## src/rtl/fetch_stage.sv

```systemverilog
// fetch_stage -- instruction fetch stage with IF/ID pipeline register.
//
// Holds the program counter, drives it to the instruction ROM and captures
// the returned word into the IF/ID register. A three-state FSM sequences
// start-up (IDLE), normal operation (FETCH) and a permanent stop (HALT).
// In FETCH the edge priority is halt_req > redirect > stall > advance.
//
// Ports:
//   clk               rising-edge clock
//   rst               asynchronous active-high reset
//   stall             hold PC and IF/ID (hazard from downstream)
//   redirect          load PC from redirect_target and flush IF/ID
//   redirect_target   new PC on redirect
//   halt_req          enter HALT; only reset leaves it
//   imem_addr         ROM address (the PC register)
//   imem_data         ROM read data for imem_addr
//   if_id_instruction registered instruction to decode
//   if_id_pc          PC of if_id_instruction
//   if_id_valid       IF/ID holds a real instruction, not a bubble
//   halted            high while in HALT
//   fetch_count       saturating count of advance edges
//   bubble_count      saturating count of stall/redirect/halt edges in FETCH
//
// Build option: define FETCH_STATS_EN to implement the two statistics
// counters; otherwise both ports are tied to zero.

module fetch_stage #(
  parameter int DATA_WIDTH    = 20,
  parameter int ADDRESS_WIDTH = 8
) (
  input  logic                     clk,
  input  logic                     rst,
  input  logic                     stall,
  input  logic                     redirect,
  input  logic [ADDRESS_WIDTH-1:0] redirect_target,
  input  logic                     halt_req,
  output logic [ADDRESS_WIDTH-1:0] imem_addr,
  input  logic [DATA_WIDTH-1:0]    imem_data,
  output logic [DATA_WIDTH-1:0]    if_id_instruction,
  output logic [ADDRESS_WIDTH-1:0] if_id_pc,
  output logic                     if_id_valid,
  output logic                     halted,
  output logic [15:0]              fetch_count,
  output logic [15:0]              bubble_count
);

  typedef enum logic [1:0] {
    IDLE  = 2'd0,
    FETCH = 2'd1,
    HALT  = 2'd2
  } state_t;

  state_t                   state_q, state_d;
  logic [ADDRESS_WIDTH-1:0] pc_q, pc_d;
  logic [DATA_WIDTH-1:0]    instr_q, instr_d;
  logic [ADDRESS_WIDTH-1:0] id_pc_q, id_pc_d;
  logic                     valid_q, valid_d;

  always_ff @(posedge clk or posedge rst) begin
    if (rst) begin
      state_q <= IDLE;
      pc_q    <= '0;
      instr_q <= '0;
      id_pc_q <= '0;
      valid_q <= 1'b0;
    end else begin
      state_q <= state_d;
      pc_q    <= pc_d;
      instr_q <= instr_d;
      id_pc_q <= id_pc_d;
      valid_q <= valid_d;
    end
  end

  always_comb begin
    state_d = state_q;
    pc_d    = pc_q;
    instr_d = instr_q;
    id_pc_d = id_pc_q;
    valid_d = valid_q;
    unique case (state_q)
      IDLE: state_d = FETCH;
      FETCH: begin
        if (halt_req) begin
          state_d = HALT;
          instr_d = '0;
          valid_d = 1'b0;
        end else if (redirect) begin
          // Flush; the target word is captured on the following edge.
          pc_d    = redirect_target;
          instr_d = '0;
          valid_d = 1'b0;
        end else if (!stall) begin
          instr_d = imem_data;
          id_pc_d = pc_q;
          valid_d = 1'b1;
          pc_d    = pc_q + ADDRESS_WIDTH'(1);
        end
      end
      HALT: state_d = HALT;
      default: state_d = IDLE;
    endcase
  end

  assign imem_addr         = pc_q;
  assign if_id_instruction = instr_q;
  assign if_id_pc          = id_pc_q;
  assign if_id_valid       = valid_q;
  assign halted            = (state_q == HALT);

`ifdef FETCH_STATS_EN
  logic [15:0] fetch_count_q, fetch_count_d;
  logic [15:0] bubble_count_q, bubble_count_d;
  logic        bubble_edge;

  always_ff @(posedge clk or posedge rst) begin
    if (rst) begin
      fetch_count_q  <= '0;
      bubble_count_q <= '0;
    end else begin
      fetch_count_q  <= fetch_count_d;
      bubble_count_q <= bubble_count_d;
    end
  end

  always_comb begin
    fetch_count_d  = fetch_count_q;
    bubble_count_d = bubble_count_q;
    bubble_edge    = halt_req || redirect || stall;
    if (state_q == FETCH) begin
      if (bubble_edge) begin
        if (bubble_count_q != '1) bubble_count_d = bubble_count_q + 16'd1;
      end else begin
        if (fetch_count_q != '1) fetch_count_d = fetch_count_q + 16'd1;
      end
    end
  end

  assign fetch_count  = fetch_count_q;
  assign bubble_count = bubble_count_q;
`else
  assign fetch_count  = '0;
  assign bubble_count = '0;
`endif

endmodule

```

## config.mk

```make
export PLATFORM = asap7
export DESIGN_NAME = fetch_stage
export DESIGN_NICKNAME = d
export VERILOG_FILES = /design/src/rtl/fetch_stage.sv
export SDC_FILE = /design/constraint.sdc
export NUM_CORES = 1
export LEC_CHECK = 0
export ABC_AREA = 1
export BUFFER_PORTS_ARGS = -buffer_cell BUFx4_ASAP7_75t_R
export CAP_MARGIN = 25
export CORE_UTILIZATION = 40
export CORNER = BC
export CTS_BUF_LIST = BUFx8_ASAP7_75t_R
export DETAILED_ROUTE_END_ITERATION = 16
export PLACE_DENSITY = 0.7
export SYNTH_ARGS = -nofsm -noshare
export SYNTH_HDL_FRONTEND = slang
export SYNTH_SLANG_ARGS = --single-unit
```

## constraint.sdc

```tcl
# times in ps, capacitances in fF
create_clock -name clk -period 220 [get_ports clk]
set_clock_uncertainty 10 [all_clocks]
set_input_delay 22 -clock clk [delete_from_list [all_inputs] [get_ports clk]]
set_output_delay 22 -clock clk [all_outputs]
set_load 0.5 [all_outputs]
```

# After elaboration in Yosys (flattened, before gate mapping)

Index checks and enable logic that the tools add are counted.

Register bits after elaboration: 39
Input port bits: 33
Output and inout port bits: 70
Word-level logic and storage cells: 28

Add/subtract/negate cells: 1
Equality and inequality tests: 5
Mux-type cells: 10
Bitwise operators: 3
Reduce and logical (&&, ||, !) cells: 4

Operators by type and width:

| kind                                                 | count |
|---|---|
| two-way mux 20 bit                                   | 3 |
| two-way mux 8 bit                                    | 2 |
| adder 8 x 1 -> 8 bit (second input constant)         | 1 |
| case mux 2 bit (3 select lines)                      | 1 |
| AND reduction 4 bit                                  | 1 |
| two-way mux 1 bit                                    | 3 |
| != test 3 x 1 -> 1 bit (second input constant)       | 1 |
| NOT 1 bit                                            | 3 |
| AND reduction 3 bit                                  | 1 |
| equality test 2 x 1 -> 1 bit (second input constant) | 1 |
| equality test 2 bit (second input constant)          | 1 |
| logical NOT 2 bit                                    | 1 |
| two-way mux 2 bit                                    | 1 |
| != test 2 x 1 -> 1 bit (second input constant)       | 1 |
| != test 2 bit (second input constant)                | 1 |
| AND reduction 2 bit                                  | 1 |

# Longest topological paths before layout

Gate-level depths: netlist of the first run.

Depth in word-level cells: 3
Depth in mapped cells: 7
Mapped depth without buffers: 6

# Worst setup path before layout of the first run

No wires, ideal clock.

Path type: register to register
Start point: reg state_q[1]
End point: reg id_pc_q[7], in the netlist if_id_pc[7]
Library setup time: 15.4 ps
Arrival: 153.1 ps
Setup slack: 41.5 ps
Cell stages (with the launch flop): 7
Path buffers: 1
Clock period less this slack: 178.5 ps
Path through: DFFASRHQNx1 -> INVx2 -> AOI211x1 -> NAND2x2 -> BUFx12f -> NAND2x2 -> OAI21x1

Longest elaborated chain between the ends: 2

Ends and longest elaborated chain:

| what                          | RTL line | source |
|---|---|---|
| start, declared               | 53       | `state_t state_q, state_d;` |
| start signal, assigned        | 67       | `state_q <= state_d;` |
| equality test 2 x 1 -> 1 bit  | 81       | `unique case (state_q)` |
| AND reduction 4 bit (no line) | -        |  |
| end signal, assigned          | 70       | `id_pc_q <= id_pc_d;` |
| end, declared                 | 56       | `logic [ADDRESS_WIDTH-1:0] id_pc_q, id_pc_d;` |

No other way between the ends.
A chain may end at the register's enable or synchronous reset.

# Final worst setup path of the first run

Start point: reg pc_q[0], in the netlist imem_addr[0]
End point: reg pc_q[7], in the netlist imem_addr[7]

Longest elaborated chain between the ends: 3

Ends and longest elaborated chain:

| what                   | RTL line | source |
|---|---|---|
| start, declared        | 54       | `logic [ADDRESS_WIDTH-1:0] pc_q, pc_d;` |
| start signal, assigned | 68       | `pc_q <= pc_d;` |
| adder 8 x 1 -> 8 bit   | 97       | `pc_d = pc_q + ADDRESS_WIDTH'(1);` |
| two-way mux 8 bit      | 93       | `end else if (!stall) begin` |
| two-way mux 8 bit      | 88       | `end else if (redirect) begin` |

No other way between the ends. The select of a mux whose other input is x is not followed.

==> results summary, run 1 <==
The power per standard cell area is 32890 nW/um2. The half-perimeter wire length after detailed placement came out at 464.6 um. The library cells used most frequently in the layout, excluding fill and tap cells, are BUFx4_ASAP7_75t_R (70), INVx1_ASAP7_75t_R (58), DFFASRHQNx1_ASAP7_75t_R (39), TIEHIx1_ASAP7_75t_R (39), TIELOx1_ASAP7_75t_R (32).

The number of buffers added to fix hold violations after cts came out at 25. The sequential fraction of the synthesis area came out at 0.4630. The count of cells resized by post-cts repair came out at 0. The overflow left after global routing came out at 0.

The area enclosed by the die boundary came out at 119.6 um2. The placer's final routability congestion estimate is 0.5048. The floorplan step set the die width to 10.93 um. The worst setup path is captured at a flop.

The total DRC errors in the routed layout is 0. The count of final max-slew check failures is 0. The number of core rows is 32. The global-route total usage across every layer is 0.06312.

For this run, the share of the core covered by cells in the final layout is 0.5730. The cell area that synthesis handed to floorplanning was 31.93 um2. The layout cell share with drive strength beyond 1 came out at 0.3280. The detail-routed via count per cell came out at 5.016. Adding up every negative setup slack in the final design gives 0 ps. The detail route stage leaves a number of antenna-violating nets equal to 0.

The detailed-route wire length came out at 594 um. In this run, distinct cell masters in the synthesized netlist total 23. The kind of critical path is flop to flop. Across the run, the number of max-cap violations was 0. The biggest area contributor in the post-synthesis netlist is DFFASRHQNx1_ASAP7_75t_R.

The run finished with clean final reports. STA puts the critical path data required time at 232 ps. The longest individual stage delay on the worst path is 56 ps. The count of buffers from port buffering is 70. The via count of the first global-routing pass is 2192.

The post-route clock period utilization came out at 0.8319. The finished cells cover 43.84 um2. The final-report hold violation count came to 0. The initial core utilization is 0.4173.

After the last flow step, the layout net total stands at 405. After detailed routing, the average wire length per cell comes to 1.362 um. The min-delay analysis places its worst path in the category input port to flop.

0 antenna diodes ended up in the layout. The worst setup path is launched from a flop. The total leakage power is 19.29 nW. Among cell families on the critical path, the largest total delay comes from simple AND/OR/NAND/NOR gates. For this run, the number of Yosys warnings is 1. On the critical path, the stage with the largest delay is an instance of DFFASRHQNx1_ASAP7_75t_R. The number of buffers inserted during clock tree synthesis came out at 5. The critical path goes through NOR2x1 > NAND2x1 > NOR2x1 > NAND2x1 > AOI21x1 > OAI21x1. By area the synthesized netlist is led by DFFASRHQNx1_ASAP7_75t_R (46%), OAI22x1_ASAP7_75t_R (9.1%), BUFx2_ASAP7_75t_R (8.0%). Clock-pin slew was measured on the worst setup and hold paths at 11 ps.

The length of routed wiring on M2 is 226 um. TritonCTS built the clock tree. The number of fill cells is 414. A synthesized cell averages 0.1359 um2. The post-synthesis to final-layout area growth is 37.31%.

The detailed-routed wire length on M4 came out at 58 um. The headroom to the max-slew limit is 0.7177. The length of routed M3 wiring came out at 274 um. The first-pass GRT wire length is 1000 um. The number of H-tree levels came out at 2. The number of buffers and inverters on the critical path is 0. Setup repair after global routing left no endpoint under its margin. Entering global routing, the biggest net connects 40 pins.

The clock period minus worst slack is 183.0 ps. The largest buffer count on any clock path came out at 2. The final route contains 2187 vias.

The area share of the largest cell type after synthesis came out at 0.4630. The post-placement cell area is 40.91 um2. The count of mapped cells out of synthesis is 235. The worst hold slack is 3.445 ps. The actual slew at the worst max-slew pin came out at 90.33 ps.

The iteration-0 DRC count of the detailed router came out at 32. The later pin in the worst-skew pair is clocked with a latency of 35 ps. The buffer cell driving the clock tree root is BUFx8_ASAP7_75t_R. The peak ir drop on the vdd network is 6.637 mV. The core region is 76.52 um2. Leaving out fill and tap cells, the most frequent cell in the layout is BUFx4_ASAP7_75t_R.

The total power of the final layout is 1.442 mW. Along the worst path, the maximum fanout reaches 6. Counting flops and latches in the post-synthesis netlist gives 39. The number of setup violations in the final report came out at 0. The number of sinks on the clock net came out at 39. The buffers inserted during post-CTS setup optimization is 0. The total I/O pin count is 103. The die span in y came out at 10.93 um. The detailed-router iteration count before antenna repair is 3. The fmax came out at 5.464 GHz.

Data arrives at the worst endpoint at 195 ps.
==> sequential cells by signal, indices dropped and copies added (netlist names) <==
name,cells
if_id_valid,1
if_id_instruction,20
state_q,2
if_id_pc,8
imem_addr,8
==> where the power goes <==
part	leakage [nW]	switching, mW	internal [mW]
combinational	14.0	0.312	0.373
sequential	4.30	0.113	0.435
clock	0.946	0.0847	0.125
==> layer usage <==
| layer | vias up | global-route usage | share of wire |
|---|---|---|---|
| M7 | - | 0 | 0 |
| M6 | 0 | 0 | 0 |
| M5 | 0 | 0.02415 | 0.059 |
| M4 | 53 | 0.03190 | 0.098 |
| M3 | 143 | 0.1195 | 0.46 |
| M2 | 1108 | 0.1356 | 0.38 |
| M1 | 883 | - | - |
==> worst reg2reg max path, delay by kind of cell, from the launching register on <==
family | cells | stage delay [ps]
AND/OR/NAND/NOR | 4 | 85
flip-flops | 1 | 56
AO/OA/AOI/OAI | 2 | 19
==> per-stage QoR <==
stage	cells	setup slack, ps
2_1_floorplan	304	41.50
3_3_place_gp	404	37.04
3_5_place_dp	404	33.61
4_1_cts	436	37.73
5_1_grt	436	31.34
6_report	436	36.99
==> final cells by class <==
type                       count  area (um2)  share of cell area
clock buffer                   6       1.050             0.02394
clock inverter                 1     0.05832            0.001330
inverter                      62       2.785             0.06352
multi-input combinational     93       10.79              0.2461
sequential                    39       14.78              0.3372
tap                           64       1.866             0.04257
tie                           71       3.106             0.07083
timing repair buffer         100       9.404              0.2145
==> worst paths after layout <==
check                                                    to                              from  slack [ps]  cells after the start
min                                  state_q[0]$_DFFE_PP0P_                          halt_req           3                      3
max in group asynchronous          imem_addr[0]$_DFFE_PP0P_                               rst         170                      3
min reg2reg                if_id_instruction[2]$_DFFE_PP0P_  if_id_instruction[2]$_DFFE_PP0P_          29                      1
max                                imem_addr[7]$_DFFE_PP0P_          imem_addr[0]$_DFFE_PP0P_          37                      6
max reg2reg                        imem_addr[7]$_DFFE_PP0P_          imem_addr[0]$_DFFE_PP0P_          37                      6
min in group asynchronous  if_id_instruction[1]$_DFFE_PP0P_                               rst          10                      3
==> cells in the mapped netlist, drive strengths merged <==
cell type and count:
TIELO 1, NAND3 2, OAI21 16, AOI21 9, AO21 4, AOI211 1
NOR2 10, NAND2 23, AND2 2, XOR2 1, OA21 3, OAI22 20
AOI22 2, TIEHI 1, DFFASRHQN 39, BUF 39, INV 62
==> logic make-up after synthesis <==
family,share of synthesized area
buffers and inverters,0.1963
AO/OA/AOI/OAI,0.2178
flip-flops,0.4630
AND/OR/NAND/NOR,0.1151
other,0.002740
XOR/XNOR,0.005023
Note: power is estimated with default switching activity, not from simulation.
==> run 2: changes to the inputs <==
--- a/config.mk
+++ b/config.mk
@@ -12,7 +12,7 @@
 export CORNER = BC
 export CTS_BUF_LIST = BUFx8_ASAP7_75t_R
 export DETAILED_ROUTE_END_ITERATION = 16
-export PLACE_DENSITY = 0.7
+export PLACE_DENSITY = 0.72
 export SYNTH_ARGS = -nofsm -noshare
 export SYNTH_HDL_FRONTEND = slang
 export SYNTH_SLANG_ARGS = --single-unit
==> constraint.sdc (replaced) <==
# times in ps, capacitances in fF
create_clock -name clk -period 150 [get_ports clk]
set_clock_uncertainty 10 [all_clocks]
set_input_delay 15 -clock clk [delete_from_list [all_inputs] [get_ports clk]]
set_output_delay 15 -clock clk [all_outputs]
set_load 0.5 [all_outputs]
==> run 2 against run 1 <==
Net effect: the flow now finishes with violations (setup timing); sequential cell count unchanged; register-to-register slack worse by 49 ps; cell area grew 14%; cell count increased by 14%; critical path type unchanged; largest cell class is now non-clock buffers.
==> results summary, run 2 (synthesis results as in run 1) <==
The run finished, with violations left. The final reports fail on setup timing. Tracing the worst setup path back leads to its startpoint at state_q[1]$_DFFE_PP0P_. The detailed-route wire length is 682 um (+15%).

The first-pass GRT wire length is 1133 um (+13%). The count of buffers from port buffering is 70 (unchanged). Leaving out fill and tap cells, the most frequent cell in the layout is BUFx4_ASAP7_75t_R.

The peak ir drop on the vdd network is 10.46 mV (+58%). The worst-case setup margin in the final layout came out at -12.03 ps (-49.02 ps). The number of buffers and inverters on the critical path is 2 (+2). The number of sinks on the clock net came out at 39 (unchanged). The headroom to the max-slew limit was 0.7122 (-0.005502).

The longest individual stage delay on the worst path came out at 46 ps (-10 ps). The endpoint identified for the worst register-to-register timing path is if_id_pc[4]$_DFFE_PP0P_. The layout cell share with drive strength beyond 1 came out at 0.4483 (+0.1203). The path length in cells of the critical path is 6 (unchanged). The overflow left after global routing came out at 0 (unchanged).

The flip-flop count of the largest register, all copies and words added is 20 (unchanged). The iteration-0 DRC count of the detailed router came out at 27 (-16%). The register-to-register path setup slack is -12 ps (-49 ps). The number of max-cap violations came to 0 (unchanged). The required time at the worst-slack endpoint was 162 ps (-69 ps).

The via count of the first global-routing pass came to 2589 (+18%). The worst hold slack was 0.1753 ps (-3.270 ps). The detail-routed via count per cell is 5.124 (+2.2%). Setup repair after global routing could not meet its margin everywhere. The top cell types in the final layout, fill and taps aside, are BUFx4_ASAP7_75t_R (62), INVx1_ASAP7_75t_R (52), BUFx2_ASAP7_75t_R (50), DFFASRHQNx1_ASAP7_75t_R (39), TIEHIx1_ASAP7_75t_R (39). The number of setup violations in the final report is 37 (+37). The worst register-to-register path begins at state_q[1]$_DFFE_PP0P_.

The worst reg2reg path depth is 6 (unchanged). The clock network latency to the later pin of the worst-skew pair is 36 ps (about the same). The largest buffer count on any clock path came out at 2 (unchanged).

The total leakage power came out at 24.69 nW (+28%). The placer's final routability congestion estimate is 0.5250 (+4.0%). The area enclosed by the die boundary is 119.6 um2 (unchanged). In this run the worst hold path is classified as input port to flop. The category of the worst setup path launch point is a flop. The number of buffers inserted during clock tree synthesis came out at 5 (unchanged). The final-report hold violation count is 0 (unchanged). The initial core utilization came out at 0.4173 (unchanged).

The number of antenna-violating nets in the routed design is 0 (unchanged). The total DRC errors in the routed layout is 0 (unchanged). The number of core rows came out at 32 (unchanged). From synthesis to final layout, the design area changed by 56.39%. The post-route clock period utilization was 1.080 (+0.2483).

The most critical setup path has its endpoint at if_id_pc[4]$_DFFE_PP0P_. The fmax is 6.172 GHz (+13%). The number of H-tree levels is 2 (unchanged). The global-route total usage across every layer came out at 0.07128 (+0.008165).

The width of the chip is 10.93 um (unchanged). The total I/O pin count is 103 (unchanged). The root buffer cell chosen for the clock tree is BUFx8_ASAP7_75t_R. The largest net degree at the start of global routing came out at 40 (unchanged). The detailed-router iteration count before antenna repair is 3 (unchanged). The total power of the final layout is 2.453 mW (+70%). STA classifies the critical path endpoint as a flop.

The clock transition at the registers of the reported paths came out at 12 ps (about the same). The power per standard cell area is 49130 nW/um2 (+49%). The clock period minus worst slack was 162.0 ps (-20.98 ps). The count of final max-slew check failures came out at 0 (unchanged).

The actual slew at the worst max-slew pin is 92.09 ps (+1.761 ps). TritonCTS built the clock tree. The half-perimeter wire length after detailed placement is 494.5 um (+6.4%). On the critical path, the stage with the largest delay is an instance of DFFASRHQNx1_ASAP7_75t_R. The total via count in the routed design is 2557 (+17%). The average routed wire per standard cell came to 1.367 um (+0.32%).

The worst setup path is of the flop to flop kind. The critical-path maximum fanout is 17 (+11). The die span in y is 10.93 um (unchanged).

The final layout net count is 467 (+15%). The final antenna diode count is 0 (unchanged). Among cell families on the critical path, the largest total delay comes from flip-flops.

The worst endpoint data arrival time is 174 ps (-20 ps). The placeable core region is 76.52 um2 (unchanged). Walking the worst path, the cells encountered are INVx2 > AOI211x1 > NAND2x2 > BUFx6f > NAND2x1 > OAI21x1.
-- run 2: per-layer routing --
layer  up-vias  wire, um  track usage
M6           0         0            0
M3         163       337       0.1442
M1        1008         -            -
M7           -         0            0
M4          57        60      0.03057
M5           0        37      0.02692
M2        1329       247       0.1470
-- run 2: what timing repair did --
item / CTS / global route
hold endpoints to repair: 27 / 1
pin swaps: 8 / 8
setup buffers: 15 / 4
endpoints found under the setup margin: 43 / 43
hold buffers: 49 / 1
resized for setup: 19 / 9
-- run 2: stage by stage --
step	util	cells	instance area, um2	TNS [ps]	setup WS [ps]
final	0.6526	499	49.94	-230.6	-12.03
after global routing	0.6526	499	49.94	-434.5	-18.20
after detailed placement	0.5619	423	43.00	-135.7	-8.138
after CTS	0.6454	495	49.38	-234.0	-10.52
after global placement	0.5619	423	43.00	-83.12	-6.169
after floorplan	-	304	35.14	-698.1	-28.50
-- run 2: area by class of cell --
| class | instances | area (um2) |
|---|---|---|
| multi-input combinational | 93 | 11.08 |
| sequential | 39 | 14.78 |
| tap | 64 | 1.866 |
| inverter | 62 | 2.989 |
| tie | 71 | 3.106 |
| timing repair buffer | 162 | 15.05 |
| fill | 404 | 26.58 |
| clock inverter | 3 | 0.1895 |
| clock buffer | 5 | 0.8748 |
-- run 2: report_power, final --
group,total (mW),switching [mW],internal [mW]
Combinational,1.38,0.594,0.789
Clock,0.297,0.138,0.159
Sequential,0.774,0.138,0.637
-- run 2: how the worst min path moves through the flow --
| stage | to | startpoint | slack, ps | cells after the start |
|---|---|---|---|---|
| 2_1_floorplan | state_q[0]$_DFFE_PP0P_ | halt_req | 2 | 1 |
| 3_3_place_gp | if_id_instruction[12]$_DFFE_PP0P_ | imem_data[12] | 23 | 3 |
| 3_5_place_dp | if_id_instruction[14]$_DFFE_PP0P_ | imem_data[14] | 23 | 3 |
| 4_1_cts | imem_addr[0]$_DFFE_PP0P_ | redirect_target[0] | 0.09 | 3 |
| 5_1_grt | imem_addr[7]$_DFFE_PP0P_ | redirect_target[7] | 0.1 | 4 |
| 6_report | imem_addr[7]$_DFFE_PP0P_ | redirect_target[7] | 0.2 | 4 |
-- run 2: worst reg2reg max path, stage by stage, from the launching register on --
cell                     delay [ps]
DFFASRHQNx1_ASAP7_75t_R          46
INVx2_ASAP7_75t_R                12
AOI211x1_ASAP7_75t_R             16
NAND2x2_ASAP7_75t_R              17
BUFx6f_ASAP7_75t_R               23
NAND2x1_ASAP7_75t_R              16
OAI21x1_ASAP7_75t_R               7
==> run 3: changes to the inputs <==
--- a/config.mk
+++ b/config.mk
@@ -13,6 +13,7 @@
 export CTS_BUF_LIST = BUFx8_ASAP7_75t_R
 export DETAILED_ROUTE_END_ITERATION = 16
 export PLACE_DENSITY = 0.72
+export SKIP_LAST_GASP = 1
 export SYNTH_ARGS = -nofsm -noshare
 export SYNTH_HDL_FRONTEND = slang
 export SYNTH_SLANG_ARGS = --single-unit
==> run 3 against run 2 <==
Net effect: the run still ends with setup timing unresolved; sequential share of layout area hardly changed; sequential cell count unchanged; wire length down 0.15%; via count decreased by 0.23%; core utilization about the same; hold slack about the same; die area stayed put; critical endpoint is now if_id_pc[5]$_DFFE_PP0P_.
==> results summary, run 3 (synthesis results as in run 1) <==
The number of buffers and inverters on the critical path came out at 2 (unchanged). The final layout net count is 467 (unchanged). The headroom to the max-slew limit is 0.7198 (+0.007587). The area enclosed by the die boundary is 119.6 um2 (unchanged). The reported net switching power is 0.8691 mW (about the same). Leaving out fill and tap cells, the most frequent cell in the layout is BUFx4_ASAP7_75t_R. The clock period minus worst slack came out at 161.8 ps (-0.2514 ps). The number of setup violations in the final report is 37 (unchanged). Setup repair after global routing could not meet its margin everywhere. The clock network latency to the later pin of the worst-skew pair is 36 ps (about the same).

The initial core utilization was 0.4173 (unchanged). The length of routed wiring on M2 was 244 um (-1.2%). The longest individual stage delay on the worst path came out at 46 ps (about the same).

The half-perimeter wire length after detailed placement came out at 494.5 um (unchanged). The largest net degree at the start of global routing came out at 40 (unchanged). The nature of the critical path endpoint is a flop.

The largest buffer count on any clock path came out at 2 (unchanged). The final reports fail on setup timing. The detailed-routed wire length on M4 is 60 um (unchanged). The fmax is 6.181 GHz (+0.16%).

The number of H-tree levels is 2 (unchanged). The number of core rows was 32 (unchanged). The die span in y was 10.93 um (unchanged). The via count of the first global-routing pass is 2588 (-0.039%).

The placeable core region is 76.52 um2 (unchanged). The count of buffers from port buffering came out at 70 (unchanged). The layout cell share with drive strength beyond 1 is 0.4483 (unchanged). The flow ran to the end, but the final reports show violations. The global-route total usage across every layer was 0.07122 (about the same). The register share of total power came out at 0.316 (about the same). The reg-to-reg critical path startpoint is state_q[1]$_DFFE_PP0P_.

The width of the chip came out at 10.93 um (unchanged). In the layout the commonest cells are BUFx4_ASAP7_75t_R (63), INVx1_ASAP7_75t_R (52), BUFx2_ASAP7_75t_R (50), DFFASRHQNx1_ASAP7_75t_R (39), TIEHIx1_ASAP7_75t_R (39). The utilization of the core after routing came out at 0.6522 (about the same). The standard cell with the maximum stage delay on the critical path is DFFASRHQNx1_ASAP7_75t_R. The post-route clock period utilization came out at 1.079 (-0.001676). The total I/O pin count came out at 103 (unchanged). The worst endpoint data arrival time was 174 ps (about the same).

The peak ir drop on the vdd network is 10.47 mV (about the same). In this run the critical register-to-register path is captured at if_id_pc[5]$_DFFE_PP0P_. The design internal power came out at 1.582 mW (-0.16%). The worst reg2reg path depth came out at 6 (unchanged). The overflow left after global routing came out at 0 (unchanged). The total leakage power is 24.64 nW (-0.18%). The clock network fraction of total power came out at 0.121 (about the same).

The kind of critical path is flop to flop. The detailed-router iteration count before antenna repair came to 3 (unchanged). The actual slew at the worst max-slew pin came out at 89.66 ps (-2.428 ps). The critical-path maximum fanout is 17 (unchanged). The worst-case setup margin in the final layout is -11.78 ps (+0.2514 ps). The path length in cells of the critical path is 6 (unchanged). The first-pass GRT wire length came out at 1132 um (about the same). The worst hold slack is 0.1573 ps (-0.01798 ps). The final antenna diode count is 0 (unchanged). The number of sinks on the clock net was 39 (unchanged). The post-synthesis to final-layout area growth is 56.30% (about the same). Walking the worst path, the cells encountered are INVx2 > AOI211x1 > NAND2x2 > BUFx6f > NAND2x1 > OAI21x1. The total DRC errors in the routed layout is 0 (unchanged).

The required time at the worst-slack endpoint came out at 162 ps (about the same). The category of cells accounting for the largest share of critical-path delay is flip-flops. The final-report hold violation count is 0 (unchanged).

The CTS tree is built. The count of final max-slew check failures came to 0 (unchanged). In this run the worst setup path begins at state_q[1]$_DFFE_PP0P_. The detail-routed via count per cell is 5.112 (-0.23%). The register-to-register path setup slack came to -12 ps (about the same). The category of the worst setup path launch point is a flop. The total via count in the routed design is 2551 (-0.23%). The length of routed M3 wiring came out at 338 um (+0.30%). The clock transition at the registers of the reported paths is 12 ps (about the same). The number of max-cap violations is 0 (unchanged). The iteration-0 DRC count of the detailed router is 16 (-41%). The detailed-route wire length came out at 681 um (-0.15%). The worst hold path belongs to the class input port to flop. The average routed wire per standard cell is 1.365 um (-0.15%). The placer's final routability congestion estimate is 0.5250 (unchanged). The number of antenna-violating nets in the routed design is 0 (unchanged).

The number of buffers inserted during clock tree synthesis is 5 (unchanged). The flip-flop count of the largest register, all copies and words added came out at 20 (unchanged). In this run the worst setup path terminates at if_id_pc[5]$_DFFE_PP0P_. The power per standard cell area is 49110 nW/um2 (about the same). The combinational fraction of design power came out at 0.563 (about the same). The buffer cell driving the clock tree root is BUFx8_ASAP7_75t_R. The switching share of power is 0.3546 (about the same).
## run 3: changes by cell type in the layout (fill, tap and decap cells not counted)
cell | previous run | this run
BUFx4_ASAP7_75t_R | 62 | 63
BUFx6f_ASAP7_75t_R | 9 | 8
INVx2_ASAP7_75t_R | 8 | 7
INVx3_ASAP7_75t_R | 2 | 3
## run 3: final cells by class
type / count / area [um2]
multi-input combinational: 93 / 11.08
tie: 71 / 3.106
fill: 407 / 26.61
sequential: 39 / 14.78
clock inverter: 3 / 0.1895
tap: 64 / 1.866
inverter: 62 / 3.003
timing repair buffer: 162 / 15.00
clock buffer: 5 / 0.8748
## run 3: worst min path at each step
stage	start	endpoint	slack (ps)	cells past startpoint
finish	redirect_target[7]	imem_addr[7]$_DFFE_PP0P_	0.2	4
floorplan	halt_req	state_q[0]$_DFFE_PP0P_	2	1
global route	redirect_target[7]	imem_addr[7]$_DFFE_PP0P_	0.1	4
global placement	imem_data[12]	if_id_instruction[12]$_DFFE_PP0P_	23	3
detailed placement	imem_data[14]	if_id_instruction[14]$_DFFE_PP0P_	23	3
CTS	redirect_target[0]	imem_addr[0]$_DFFE_PP0P_	0.09	3
## run 3: repair_timing
action / CTS / global route
gates cloned: 0 / 0
resized for setup: 15 / 12
hold buffers: 49 / 1
pin swaps: 7 / 9
endpoints found under the hold margin: 27 / 1
endpoints found under the setup margin: 43 / 43
setup buffers: 15 / 4
## run 3: through the flow
step / power (mW) / setup TNS [ps] / setup slack, ps / area (um2) / cells
finish: 2.451 / -230.0 / -11.78 / 49.91 / 499
global route: 2.541 / -434.5 / -18.20 / 49.91 / 499
CTS: 2.416 / -242.5 / -10.52 / 49.31 / 495
detailed placement: 1.963 / -135.7 / -8.138 / 43.00 / 423
global placement: 1.949 / -83.12 / -6.169 / 43.00 / 423
floorplan: 1.447 / -698.1 / -28.50 / 35.14 / 304
## run 3: metal layers
metal  GRT usage  vias up  part of all wire
M1             -     1008                 -
M2        0.1473     1324              0.36
M3        0.1437      162              0.50
M4       0.03057       57             0.088
M5       0.02692        0             0.054
M6             0        0                 0
M7             0        -                 0
## run 3: power by group through the flow
stage                     logic [mW]  clock network [mW]  registers (mW)
after CTS                       1.34               0.300           0.774
after floorplan                0.657                   0           0.791
after global placement          1.17                   0           0.783
after global routing            1.45               0.310           0.785
after detailed placement        1.18                   0           0.787
final                           1.38               0.296           0.774
## run 3: worst min-delay path, delay by kind of cell
kind                   cells  cell delay [ps]
AOI/OAI and AO/OA          2               16
buffers and inverters      2               28
